<file path="src/rtl/psram_stream_reader.sv">
// Streams word_count consecutive PSRAM words from start_addr into a small FIFO
// that feeds a valid/ready consumer; at most one controller read is in flight.
module psram_stream_reader #(
    parameter int FIFO_DEPTH = 8,
    parameter int LEN_W      = 16
) (
    input  logic             clk,
    input  logic             reset_n,
    input  logic             start_i,
    input  logic [21:0]      start_addr_i,
    input  logic [LEN_W-1:0] word_count_i,
    input  logic             abort_i,
    output logic             active_o,
    output logic             done_o,
    output logic             out_valid_o,
    output logic [31:0]      out_data_o,
    input  logic             out_ready_i,
    output logic             word_rd_o,
    output logic             word_wr_o,
    output logic [21:0]      word_addr_o,
    output logic [31:0]      word_data_o,
    output logic [3:0]       word_wstrb_o,
    input  logic             word_busy_i,
    input  logic [31:0]      word_q_i,
    input  logic             word_q_valid_i,
    output logic [1:0]       state_o
);

    localparam int PTR_W = $clog2(FIFO_DEPTH);
    localparam int CNT_W = PTR_W + 1;

    typedef enum logic [1:0] {
        S_IDLE  = 2'd0,
        S_RUN   = 2'd1,
        S_FLUSH = 2'd2
    } state_t;

    state_t           state_q;
    logic             active_q;
    logic             done_q;
    logic             word_rd_q;
    logic [21:0]      word_addr_q;
    logic [21:0]      cur_addr_q;
    logic [LEN_W-1:0] remaining_q;
    logic [LEN_W-1:0] pending_q;
    logic             outstanding_q;

    logic [31:0]      mem_q [FIFO_DEPTH];
    logic [PTR_W-1:0] wr_ptr_q;
    logic [PTR_W-1:0] rd_ptr_q;
    logic [CNT_W-1:0] fifo_count_q;
    logic [CNT_W-1:0] fifo_count_d;

    logic             pop;
    logic             push;
    logic             issue;
    logic             start_job;
    logic             fifo_clr;
    logic [CNT_W:0]   occ_after;
    logic             unused_busy;

    // Controller busy is informational only; sequencing relies on word_q_valid.
    assign unused_busy = word_busy_i;

    // Stream handshake: out_valid_o is high whenever the FIFO holds a word and
    // out_data_o is that word; a transfer happens on any cycle where
    // out_valid_o & out_ready_i, and out_data_o advances on the next edge.
    assign pop  = (fifo_count_q != '0) && out_ready_i;
    assign push = (state_q == S_RUN) && !abort_i && outstanding_q && word_q_valid_i;

    // Credit: the returning word is counted as already occupying a slot.
    assign occ_after = {1'b0, fifo_count_q} + {{CNT_W{1'b0}}, word_q_valid_i};

    assign issue = (state_q == S_RUN) && !abort_i && (remaining_q != '0)
                   && (!outstanding_q || word_q_valid_i) && !word_rd_q
                   && (occ_after < (CNT_W+1)'(FIFO_DEPTH));

    assign start_job = (state_q == S_IDLE) && start_i && !abort_i && (word_count_i != '0);

    assign fifo_clr = ((state_q == S_IDLE) && abort_i) || start_job
                      || ((state_q == S_RUN) && abort_i)
                      || ((state_q == S_FLUSH) && word_q_valid_i);

    assign fifo_count_d = fifo_count_q + CNT_W'(push) - CNT_W'(pop);

    always_ff @(posedge clk or negedge reset_n) begin
        if (!reset_n) begin
            wr_ptr_q     <= '0;
            rd_ptr_q     <= '0;
            fifo_count_q <= '0;
            for (int i = 0; i < FIFO_DEPTH; i++) begin
                mem_q[i] <= '0;
            end
        end else if (fifo_clr) begin
            wr_ptr_q     <= '0;
            rd_ptr_q     <= '0;
            fifo_count_q <= '0;
        end else begin
            if (push) begin
                mem_q[wr_ptr_q] <= word_q_i;
                wr_ptr_q        <= wr_ptr_q + PTR_W'(1);
            end
            if (pop) begin
                rd_ptr_q <= rd_ptr_q + PTR_W'(1);
            end
            fifo_count_q <= fifo_count_d;
        end
    end

    always_ff @(posedge clk or negedge reset_n) begin
        if (!reset_n) begin
            state_q       <= S_IDLE;
            active_q      <= 1'b0;
            done_q        <= 1'b0;
            word_rd_q     <= 1'b0;
            word_addr_q   <= '0;
            cur_addr_q    <= '0;
            remaining_q   <= '0;
            pending_q     <= '0;
            outstanding_q <= 1'b0;
        end else begin
            word_rd_q <= 1'b0;
            done_q    <= 1'b0;
            case (state_q)
                S_IDLE: begin
                    if (!abort_i && start_i) begin
                        if (word_count_i == '0) begin
                            done_q <= 1'b1;
                        end else begin
                            // First read goes out straight from the start cycle.
                            state_q       <= S_RUN;
                            active_q      <= 1'b1;
                            word_rd_q     <= 1'b1;
                            word_addr_q   <= start_addr_i;
                            cur_addr_q    <= start_addr_i + 22'd1;
                            remaining_q   <= word_count_i - LEN_W'(1);
                            pending_q     <= word_count_i;
                            outstanding_q <= 1'b1;
                        end
                    end
                end
                S_RUN: begin
                    if (abort_i) begin
                        if (outstanding_q && !word_q_valid_i) begin
                            state_q <= S_FLUSH;
                        end else begin
                            state_q       <= S_IDLE;
                            active_q      <= 1'b0;
                            outstanding_q <= 1'b0;
                        end
                    end else begin
                        if (push) begin
                            pending_q <= pending_q - LEN_W'(1);
                            if (pending_q == LEN_W'(1)) begin
                                done_q   <= 1'b1;
                                active_q <= 1'b0;
                                state_q  <= S_IDLE;
                            end
                        end
                        if (issue) begin
                            word_rd_q     <= 1'b1;
                            word_addr_q   <= cur_addr_q;
                            cur_addr_q    <= cur_addr_q + 22'd1;
                            remaining_q   <= remaining_q - LEN_W'(1);
                            outstanding_q <= 1'b1;
                        end else if (push) begin
                            outstanding_q <= 1'b0;
                        end
                    end
                end
                S_FLUSH: begin
                    if (word_q_valid_i) begin
                        state_q       <= S_IDLE;
                        active_q      <= 1'b0;
                        outstanding_q <= 1'b0;
                    end
                end
                default: begin
                    state_q <= S_IDLE;
                end
            endcase
        end
    end

    assign active_o     = active_q;
    assign done_o       = done_q;
    assign word_rd_o    = word_rd_q;
    assign word_addr_o  = word_addr_q;
    assign word_wr_o    = 1'b0;
    assign word_data_o  = 32'd0;
    assign word_wstrb_o = 4'b0000;
    assign out_valid_o  = (fifo_count_q != '0);
    assign out_data_o   = mem_q[rd_ptr_q];
    assign state_o      = state_q;

endmodule

</file>
<file path="config.mk">
export PLATFORM = ihp-sg13g2
export DESIGN_NAME = psram_stream_reader
export DESIGN_NICKNAME = d
export VERILOG_FILES = /design/src/rtl/psram_stream_reader.sv
export SDC_FILE = /design/constraint.sdc
export NUM_CORES = 1
export LEC_CHECK = 0
export BUFFER_PORTS_ARGS = -buffer_cell sg13g2_buf_2
export CORE_ASPECT_RATIO = 1.1
export CORE_MARGIN = 25
export CORE_UTILIZATION = 49
export DETAILED_ROUTE_END_ITERATION = 16
export PLACE_DENSITY = 0.79
export SLEW_MARGIN = 20
export SYNTH_ARGS = -nofsm -noshare
export SYNTH_HDL_FRONTEND = slang
export SYNTH_SLANG_ARGS = --single-unit
</file>
<file path="constraint.sdc">
create_clock -name clk -period 3.6 [get_ports clk]
set_input_delay 0.72 -clock clk [delete_from_list [all_inputs] [get_ports clk]]
set_output_delay 0.72 -clock clk [all_outputs]
set_load 0.01 [all_outputs]
</file>
==> parameters.txt, run 1 <==
Parameter                              Value

Status
  Outcome ... finished, final reports clean

Clocking
  Clock root buffer master ... sg13g2_buf_8
  Hold-fix buffer count after cts ... 0
  # H-tree levels ... 3
  Post-CTS setup buffer count ... 0
  Worst-skew pair later-pin latency ... 0.33 ns
  Clock slew at reported path FFs ... 0.03 ns
  Maximum root-to-sink buffer count ... 3
  Number of gates given a new drive strength after cts ... 0
  Clock sink count ... 348
  CTS tree ... built
  Total CTS buffers ... 53

Worst setup path
  Origin of the critical flop-to-flop path ... state_o[1]
  Startpoint types ... register
  Worst Setup End Kind ... output port
  Worst-path maximum fanout ... 7
  Worst setup path category ... register to output port
  Critical path arrival ... 1.88 ns
  R2r setup slk ... 1.26 ns
  Launch point of the critical path ... rd_ptr_q[2]
  CP required ... 2.88 ns

Die
  Die Wd ... 296 um
  CORE AREA ... 65700 um^2
  Number of I/O pins ... 174
  Starting Density ... 49.5%
  Vertical extent of the die ... 320 um
  Standard-cell row count ... 71
  Tapcells inserted ... 0
  Total die area ... 94700 um^2

Synthesis
  Number of different library cells in the post-synthesis netlist ... 40
  Main synth FF type ... sg13g2_dfrbpq_1
  Synthesized netlist cell count ... 1507
  Post-Synthesis Cell Area ... 32500 um^2
  Portion of the post-synthesis area used by sequential elements ... 52.4%
  Yosys Warn Count ... 1
  #FFs+latches synth ... 348
  Mean area per synthesized cell ... 21.6 um^2

Timing
  Transition time at the pin with the least slew margin ... 0.854 ns
  Count of pins over their slew limit ... 0
  Unrepaired setup endpoints after global routing ... false
  Headroom to the max-slew limit ... 65.9%
  Pins over their fanout limit ... 0
  Number of endpoints with negative hold slack in the final report ... 0
  Post-route fraction of the period consumed by the critical path ... 72.2%
  Endpoints failing setup ... 0
  Post-route minimum period ... 2.60 ns
  Fmax ... 385 MHz
  Final-layout setup total negative slack ... 0 ns
  Setup skew after layout ... 0.0100 ns

Power
  Relative contribution of the clock network to total power ... 29.0%
  Switching share of power ... 19.8%
  Total chip power ... 11200 uW
  Peak supply drop ... 5.13 mV
  Share of total power in combinational logic ... 14.7%
  Total leakage power ... 2.14 uW
  Cell-internal power ... 8950 uW
  Net Sw Power ... 2210 uW
  Part of the power in registers ... 56.3%
  Power density over the cells ... 314 nW/um^2

Final layout
  Top library cells by usage in the layout, fill and taps aside ... sg13g2_dfrbpq_1 (348), sg13g2_mux2_1 (317), sg13g2_buf_1 (166)
  Commonest non-fill, non-tap cell in the layout ... sg13g2_dfrbpq_1
  Fin nets ... 1764
  Filler Cell Count ... 3334
  Core utilization of the finished layout ... 54.2%
  Synth-to-layout area growth ... 9.41%
  N_diodes ... 0
  Storage cell area ... 17000 um^2
  Share of layout cells above drive strength 1 ... 12.5%
  Footprint of the multi-input gates ... 13200 um^2

Hold path
  Start point of the worst hold path ... word_addr_o[3]
  Worst hold path class ... register to register

Global routing
  Pin count of the biggest net entering global routing ... 9
  Final global-route overflow total ... 0
  GR Layer Usage Metal3 ... 12.8%
  Via count of the first global-routing pass ... 12700
  Antenna violations before repair ... 0
  Metal2 routing resource usage after global routing ... 20.9%
  Layer with the highest usage after global routing ... Metal2
  Gr usage total ... 8.22%
  Metal4 track demand over resource in global routing ... 0.0316%
  Wire length of the first global-routing pass ... 93100 um

Job
  Total of max-cap violations ... 0

Placement
  HPWL after detailed placement ... 45300 um
  Input/output buffers ... 135
  GP Congestion ... 0.520

Detailed routing
  Violation count after the first detailed-route iteration ... 529
  First-pass iteration count of the detailed router ... 4
  Vias after detailed routing ... 11900
  Total Routed Length ... 60800 um
  Detail Route Antenna Nets ... 0
  Remaining routing DRC violations ... 0
  Mean number of vias per cell ... 7.03
  DR WL/cell ... 36.0 um
-- power groups by stage --
stage                     logic [uW]  registers [uW]  clock network, uW
final                           1640            6280               3240
after global routing            1820            6340               3390
after CTS                       1660            6290               3250
after detailed placement        1650            6320                  0
after global placement          1610            6300                  0
after floorplan                 1180            6230                  0
-- registers in the layout, summed over array words and instances, names as in the netlist --
signal	count
wr_ptr_q	3
fifo_count_q	4
active_o	1
remaining_q	16
pending_q	16
outstanding_q	1
word_addr_o	22
word_rd_o	1
cur_addr_q	22
mem_q	256
rd_ptr_q	3
state_o	2
done_o	1
-- synth_stat cells, types with 12 or more instances --
master	instances	area (um^2)
sg13g2_nor4_1	14	152
sg13g2_nor2_1	53	385
sg13g2_a21o_1	15	191
sg13g2_nand3_1	25	227
sg13g2_o21ai_1	97	880
sg13g2_a21oi_1	61	553
sg13g2_buf_2	45	408
sg13g2_dfrbpq_1	348	17000
sg13g2_a221oi_1	27	392
sg13g2_mux4_1	64	2440
sg13g2_a22oi_1	12	130
sg13g2_and2_1	32	290
sg13g2_nand2_1	68	494
sg13g2_buf_1	134	973
sg13g2_inv_1	41	223
sg13g2_mux2_1	317	5750
sg13g2_nor3_1	28	254
sg13g2_buf_4	28	406
-- final cells by class --
class	instances	area share, %
Tie cell	37	0.754
Sequential cell	348	47.9
Clock inverter	1	0.0306
Timing Repair Buffer	308	7.00
Inverter	42	0.647
Multi-Input combinational cell	897	37.0
Clock buffer	57	6.71
-- layer usage --
layer | share of wire (%) | vias up | wire [um]
Metal5 | 0 | - | 0
Metal4 | 2.2 | 0 | 1370
Metal3 | 44 | 239 | 26600
Metal2 | 54 | 5670 | 32900
Metal1 | - | 5977 | -
-- worst paths after layout --
kind                                   to  cells after the start
setup / recovery            out_data_o[7]                      5
hold / removal             word_addr_o[3]                      2
setup reg to reg                mem_q[26]                      6
hold reg to reg            word_addr_o[3]                      2
max in group asynchronous      mem_q[214]                      5
min in group asynchronous  word_addr_o[3]                      1
-- cells by family (layout without fill, tap and decap cells) --
logic type	Yosys count	in the layout	share of synthesized area, %
AOI/OAI and AO/OA	213	213	6.64
xor gates and xnor gates	17	17	0.759
buffers and inverters	261	408	7.14
DFF	348	348	52.4
muxes	383	383	25.3
other	1	37	0.0223
and+or+nand+nor	284	284	7.74
-- worst max-delay path, cell delays in order, from the launching register on --
cell	delay (ns)
sg13g2_dfrbpq_1	0.30
sg13g2_buf_1	0.31
sg13g2_buf_1	0.38
sg13g2_mux4_1	0.32
sg13g2_mux2_1	0.14
sg13g2_buf_2	0.09
-- through the flow --
step                      setup slack [ns]  std cells  area [um^2]  hold WS, ns
after floorplan                       1.59       1543        32800        0.262
after global placement               0.916       1632        33200        0.275
after detailed placement             0.860       1632        33200        0.275
after CTS                            0.946       1690        35600        0.286
after global routing                 0.852       1690        35600        0.299
final                                 1.00       1690        35600        0.283
Note: power is estimated with default switching activity, not from simulation.
==> inputs of run 2 (changes only) <==
==> constraint.sdc (replaced) <==
create_clock -name clk -period 2.46 [get_ports clk]
set_input_delay 0.492 -clock clk [delete_from_list [all_inputs] [get_ports clk]]
set_output_delay 0.492 -clock clk [all_outputs]
set_load 0.01 [all_outputs]
==> run 2 against run 1 <==
Register-to-register slack got worse by 1.0 ns. Critical path depth rose by 2. Utilization grew 0.37 points. Via count grew 0.24%. Routed wire length fell by 0.44%. Sequential cell count stayed put. Clock power is 47% higher. Design area is 0.68% higher. Highest routed layer is now Metal5. Largest power group unchanged. Sequential power grew 46%.
==> parameters.txt, run 2 (synthesis gave the netlist of run 1 again) <==
Parameter                              Value

Worst setup path
  CP required ... 2.66 ns (-0.22 ns)
  Startpoint types ... register
  Largest stage delay on the critical path ... 0.33 ns (-0.05 ns)
  Worst-path maximum fanout ... 8 (+1)
  Most frequent CP cell ... sg13g2_nor2_2
  Origin of the critical flop-to-flop path ... state_o[1]
  Worst reg2reg path endpoint ... mem_q[104]
  Worst Setup End Kind ... register
  Worst setup path category ... register to register
  Chain of cells forming the critical path ... nand2b_1 > nor2_2 > nand3_1 > nor2_2 > nand2_1 > buf_1 > mux2_1
  Reg2reg path depth ... 7 (+1)
  Critical path arrival ... 2.41 ns (+0.53 ns)
  R2r setup slk ... 0.25 ns (-1.01 ns)
  Slowest library cell on the worst path ... sg13g2_nand3_1

Final layout
  Share of layout cells above drive strength 1 ... 13.6% (+1.1 points)
  N_diodes ... 0 (unchanged)
  Top library cells by usage in the layout, fill and taps aside ... sg13g2_dfrbpq_1 (348), sg13g2_mux2_1 (317), sg13g2_buf_1 (164)
  Top reg by flops ... mem_q
  Storage cell area ... 17000 um^2 (unchanged)
  Footprint of the multi-input gates ... 13200 um^2 (unchanged)
  Max FFs per register ... 256 (unchanged)
  Synth-to-layout area growth ... 10.2%
  Fin nets ... 1783 (+1.1%)
  Filler Cell Count ... 3267 (-2.0%)
  Commonest non-fill, non-tap cell in the layout ... sg13g2_dfrbpq_1

Die
  CORE AREA ... 65700 um^2 (unchanged)
  Standard-cell row count ... 71 (unchanged)
  Starting Density ... 49.5% (unchanged)
  Vertical extent of the die ... 320 um (unchanged)
  Total die area ... 94700 um^2 (unchanged)
  Number of I/O pins ... 174 (unchanged)
  Tapcells inserted ... 0 (unchanged)
  Die Wd ... 296 um (unchanged)

Global routing
  Via count of the first global-routing pass ... 12700 (+0.19%)
  Gr usage total ... 8.24% (+0.015 points)
  Final global-route overflow total ... 0 (unchanged)
  Wire length of the first global-routing pass ... 93500 um (+0.38%)
  Metal4 track demand over resource in global routing ... 0.108% (+0.077 points)
  GR Layer Usage Metal3 ... 13.0% (+0.21 points)
  Metal2 routing resource usage after global routing ... 20.7% (-0.27 points)
  Layer with the highest usage after global routing ... Metal2
  Pin count of the biggest net entering global routing ... 9 (unchanged)
  Antenna violations before repair ... 0 (unchanged)

Hold path
  Start point of the worst hold path ... word_addr_o[9]
  Number of stages on the worst hold path ... 2 (unchanged)
  Hold worst-path end ... word_addr_o[9]
  Worst hold path class ... register to register

Power
  Peak supply drop ... 6.68 mV (+30%)
  Power density over the cells ... 457 nW/um^2 (+46%)
  Total chip power ... 16400 uW (+47%)
  Total leakage power ... 2.13 uW (about the same)

Clocking
  Post-CTS setup buffer count ... 0 (unchanged)
  # H-tree levels ... 3 (unchanged)
  Clock root buffer master ... sg13g2_buf_8
  CTS tree ... built
  Maximum root-to-sink buffer count ... 3 (unchanged)
  Clock sink count ... 348 (unchanged)
  Hold-fix buffer count after cts ... 0 (unchanged)
  Total CTS buffers ... 53 (unchanged)
  Worst-skew pair later-pin latency ... 0.32 ns (about the same)
  Clock slew at reported path FFs ... 0.03 ns (about the same)
  Number of gates given a new drive strength after cts ... 0 (unchanged)

Timing
  Unrepaired setup endpoints after global routing ... false
  Post-route fraction of the period consumed by the critical path ... 90.0%
  Pins over their fanout limit ... 0 (unchanged)
  Final-layout setup total negative slack ... 0 ns (unchanged)
  Number of endpoints with negative hold slack in the final report ... 0 (unchanged)
  Headroom to the max-slew limit ... 80.4% (+14 points)
  Count of pins over their slew limit ... 0 (unchanged)
  Fmax ... 452 MHz
  Setup skew after layout ... 0.0110 ns (+0.000957 ns)
  Post-route minimum period ... 2.21 ns
  Endpoints failing setup ... 0 (unchanged)
  Transition time at the pin with the least slew margin ... 0.492 ns (-0.362 ns)

Status
  Outcome ... finished, final reports clean

Detailed routing
  Detail Route Antenna Nets ... 0 (unchanged)
  First-pass iteration count of the detailed router ... 4 (unchanged)
  DR WL/cell ... 35.4 um (-1.5%)
  Total Routed Length ... 60600 um (-0.44%)
  Mean number of vias per cell ... 6.97 (-0.88%)
  Violation count after the first detailed-route iteration ... 668 (+26%)
  Vias after detailed routing ... 11900 (+0.24%)
  Remaining routing DRC violations ... 0 (unchanged)

Placement
  Input/output buffers ... 135 (unchanged)
  HPWL after detailed placement ... 45600 um (+0.59%)
  GP Congestion ... 0.522 (+0.42%)

Job
  Total of max-cap violations ... 0 (unchanged)
## run 2: layer usage
metal   up-vias  wire, um
Metal3      215     26500
Metal2     5694     32900
Metal5        -         1
Metal1     6003         -
Metal4        2      1120
## run 2: where the power goes
group	internal, uW	total, uW	switching, uW
clock	3090	4750	1650
sequential	8810	9190	376
combinational	1210	2430	1220
## run 2: worst max path at each step
stage | startpoint | depth (start not counted) | endpoint | slack (ns)
floorplan | rd_ptr_q[2] | 5 | out_data_o[0] | 0.68
global placement | word_count_i[14] | 10 | cur_addr_q[6] | 0.30
detailed placement | word_count_i[11] | 10 | cur_addr_q[5] | 0.23
CTS | rd_ptr_q[2] | 5 | out_data_o[15] | 0.26
global route | state_o[1] | 7 | mem_q[97] | 0.09
finish | state_o[1] | 7 | mem_q[104] | 0.25
## run 2: critical path, delay by kind of cell (launching register included)
kind,cells,cell delay [ns]
simple gates,5,1.34
buf+inv,1,0.31
flops,1,0.24
mux,1,0.19
## run 2: layout make-up
class	count	share of cell area (%)
tie	37	0.749
timing repair buffer	327	7.63
sequential	348	47.6
clock buffer	57	6.67
inverter	42	0.643
multi-input combinational	897	36.7
clock inverter	1	0.0304
## run 2: through the flow
step           area (um^2)  util (%)  instances  hold slack, ns  worst slack (ns)
5_1_grt              35800      54.5       1709           0.298            0.0909
3_5_place_dp         33400      50.9       1651           0.275             0.229
4_1_cts              35800      54.5       1709           0.283             0.262
2_1_floorplan        32800         -       1543           0.262             0.680
6_report             35800      54.5       1709           0.281             0.246
3_3_place_gp         33400      50.9       1651           0.275             0.303
==> inputs of run 3 (changes only) <==
--- a/config.mk
+++ b/config.mk
@@ -9,8 +9,10 @@
 export CORE_ASPECT_RATIO = 1.1
 export CORE_MARGIN = 25
 export CORE_UTILIZATION = 49
+export CTS_BUF_LIST = sg13g2_buf_4
 export DETAILED_ROUTE_END_ITERATION = 16
 export PLACE_DENSITY = 0.79
+export SKIP_CTS_REPAIR_TIMING = 1
 export SLEW_MARGIN = 20
 export SYNTH_ARGS = -nofsm -noshare
 export SYNTH_HDL_FRONTEND = slang
==> constraint.sdc (replaced) <==
create_clock -name clk -period 2.6 [get_ports clk]
set_input_delay 0.52 -clock clk [delete_from_list [all_inputs] [get_ports clk]]
set_output_delay 0.52 -clock clk [all_outputs]
set_load 0.01 [all_outputs]
==> run 3 against run 2 <==
Worst setup slack gained 0.035 ns. The flow now finishes with violations (max-fanout violations). Clock-buffer cell count rose by 24. Routed wire length grew 0.93%. Utilization down 1.6 points. Largest cell class unchanged. Largest power group unchanged. Register-to-register slack improved by 0.12 ns. Critical path depth down 2.
==> parameters.txt, run 3 (synthesis gave the netlist of run 1 again) <==
Parameter                              Value

Detailed routing
  Wire length the detailed router placed on Metal2 ... 32800 um (-0.50%)
  Violation count after the first detailed-route iteration ... 689 (+3.1%)
  Total Routed Length ... 61100 um (+0.93%)
  DR WL/cell ... 34.6 um (-2.5%)
  Total length of routed Metal3 wires ... 27000 um (+1.7%)
  First-pass iteration count of the detailed router ... 6 (+2)
  Detailed-routed wire length on Metal4 ... 1360 um (+22%)
  Detail Route Antenna Nets ... 0 (unchanged)
  Mean number of vias per cell ... 6.83 (-2.1%)
  Remaining routing DRC violations ... 0 (unchanged)
  Vias after detailed routing ... 12100 (+1.4%)

Die
  CORE AREA ... 65700 um^2 (unchanged)
  Tapcells inserted ... 0 (unchanged)
  Starting Density ... 49.5% (unchanged)
  Die Wd ... 296 um (unchanged)
  Number of I/O pins ... 174 (unchanged)
  Vertical extent of the die ... 320 um (unchanged)
  Standard-cell row count ... 71 (unchanged)
  Total die area ... 94700 um^2 (unchanged)

Final layout
  Top library cells by usage in the layout, fill and taps aside ... sg13g2_dfrbpq_1 (348), sg13g2_mux2_1 (317), sg13g2_buf_1 (177)
  Commonest non-fill, non-tap cell in the layout ... sg13g2_dfrbpq_1
  Storage cell area ... 17000 um^2 (unchanged)
  Filler Cell Count ... 3380 (+3.5%)
  N_diodes ... 0 (unchanged)
  Max FFs per register ... 256 (unchanged)
  Share of layout cells above drive strength 1 ... 14.4% (+0.78 points)
  Top reg by flops ... mem_q
  Footprint of the multi-input gates ... 13200 um^2 (unchanged)
  Core utilization of the finished layout ... 52.9% (-1.6 points)
  Fin nets ... 1813 (+1.7%)
  Synth-to-layout area growth ... 6.93%

Global routing
  Gr usage total ... 8.31% (+0.078 points)
  Antenna violations before repair ... 0 (unchanged)
  Final global-route overflow total ... 0 (unchanged)
  Pin count of the biggest net entering global routing ... 17 (+8)
  Via count of the first global-routing pass ... 13000 (+2.4%)
  Wire length of the first global-routing pass ... 93900 um (+0.48%)

Power
  Power density over the cells ... 387 nW/um^2 (-15%)
  Total leakage power ... 2.15 uW (+0.89%)
  Peak supply drop ... 5.24 mV (-22%)

Worst setup path
  Worst-path maximum fanout ... 6 (-2)
  Most frequent CP cell ... sg13g2_buf_2
  Critical path arrival ... 1.80 ns (-0.61 ns)
  Reg2reg path depth ... 9 (+2)
  Slowest library cell on the worst path ... sg13g2_mux4_1
  CP required ... 2.08 ns (-0.58 ns)
  Worst Setup End Kind ... output port
  Chain of cells forming the critical path ... buf_2 > buf_1 > mux4_1 > mux2_1 > buf_2
  Launch point of the critical path ... rd_ptr_q[2]
  Worst setup path category ... register to output port
  Origin of the critical flop-to-flop path ... state_o[1]
  Startpoint types ... register
  Largest stage delay on the critical path ... 0.33 ns (about the same)

Clocking
  Total CTS buffers ... 76 (+43%)
  CTS tree ... built
  Maximum root-to-sink buffer count ... 3 (unchanged)
  Clock root buffer master ... sg13g2_buf_4
  Clock slew at reported path FFs ... 0.05 ns (+0.02 ns)
  # H-tree levels ... 4 (+1)
  Clock sink count ... 348 (unchanged)
  Worst-skew pair later-pin latency ... 0.44 ns (+0.12 ns)

Timing
  Endpoints failing setup ... 0 (unchanged)
  Setup skew after layout ... 0.0219 ns (+0.0109 ns)
  Pins over their fanout limit ... 1 (+1)
  Fmax ... 431 MHz
  Transition time at the pin with the least slew margin ... 0.413 ns (-0.0786 ns)
  Final-layout setup total negative slack ... 0 ns (unchanged)
  Count of pins over their slew limit ... 0 (unchanged)
  Post-route fraction of the period consumed by the critical path ... 89.2%
  Headroom to the max-slew limit ... 83.5% (+3.1 points)
  Unrepaired setup endpoints after global routing ... false
  Number of endpoints with negative hold slack in the final report ... 0 (unchanged)
  Post-route minimum period ... 2.32 ns

Placement
  GP Congestion ... 0.522 (about the same)
  HPWL after detailed placement ... 45900 um (+0.65%)
  Input/output buffers ... 135 (unchanged)

Hold path
  Worst hold path class ... input port to register
  Start point of the worst hold path ... start_addr_i[0]
  Number of stages on the worst hold path ... 2 (unchanged)

Status
  Violations in the final reports ... max-fanout violations
  Outcome ... finished with violations

Job
  Total of max-cap violations ... 0 (unchanged)
run 3: worst max-delay path: cells and delay by family (launching register included):
kind | cells | cell delay, ns
buffers and inverters | 3 | 0.61
muxes | 2 | 0.47
DFF | 1 | 0.29
run 3: worst paths after layout:
check | end | slack, ns
max in group asynchronous | mem_q[230] | 1.39
max reg2reg | cur_addr_q[21] | 0.37
min in group asynchronous | mem_q[220] | 0.41
min | cur_addr_q[0] | 0.26
max | out_data_o[28] | 0.28
min reg2reg | word_addr_o[9] | 0.29
run 3: per-stage QoR:
step | total power (uW) | area, um^2 | setup WS [ns] | cells | hold WS, ns
global placement | 11000 | 33400 | 0.389 | 1658 | 0.273
global route | 14000 | 34800 | 0.118 | 1769 | 0.199
finish | 13500 | 34800 | 0.281 | 1769 | 0.259
CTS | 13500 | 34800 | 0.227 | 1769 | 0.231
detailed placement | 11100 | 33400 | 0.366 | 1658 | 0.279
floorplan | 10300 | 32800 | 0.792 | 1543 | 0.262
run 3: power breakdown:
part | internal [uW] | total, uW | switching, uW
Combinational | 1140 | 2310 | 1170
Sequential | 8300 | 8660 | 362
Clock | 1180 | 2500 | 1310
Total | 10600 | 13500 | 2840
run 3: area by class of cell:
type / instances / share of cell area (%)
clock buffer: 81 / 3.38
clock inverter: 30 / 0.506
inverter: 42 / 0.662
multi-input combinational: 897 / 37.8
sequential: 348 / 49.0
tie: 37 / 0.772
timing repair buffer: 334 / 7.86
run 3: routing by layer:
layer | global-route usage [%] | share of wire, %
Metal5 | 0 | 0.038
Metal4 | 0.0902 | 2.2
Metal3 | 13.2 | 44
Metal2 | 20.7 | 54
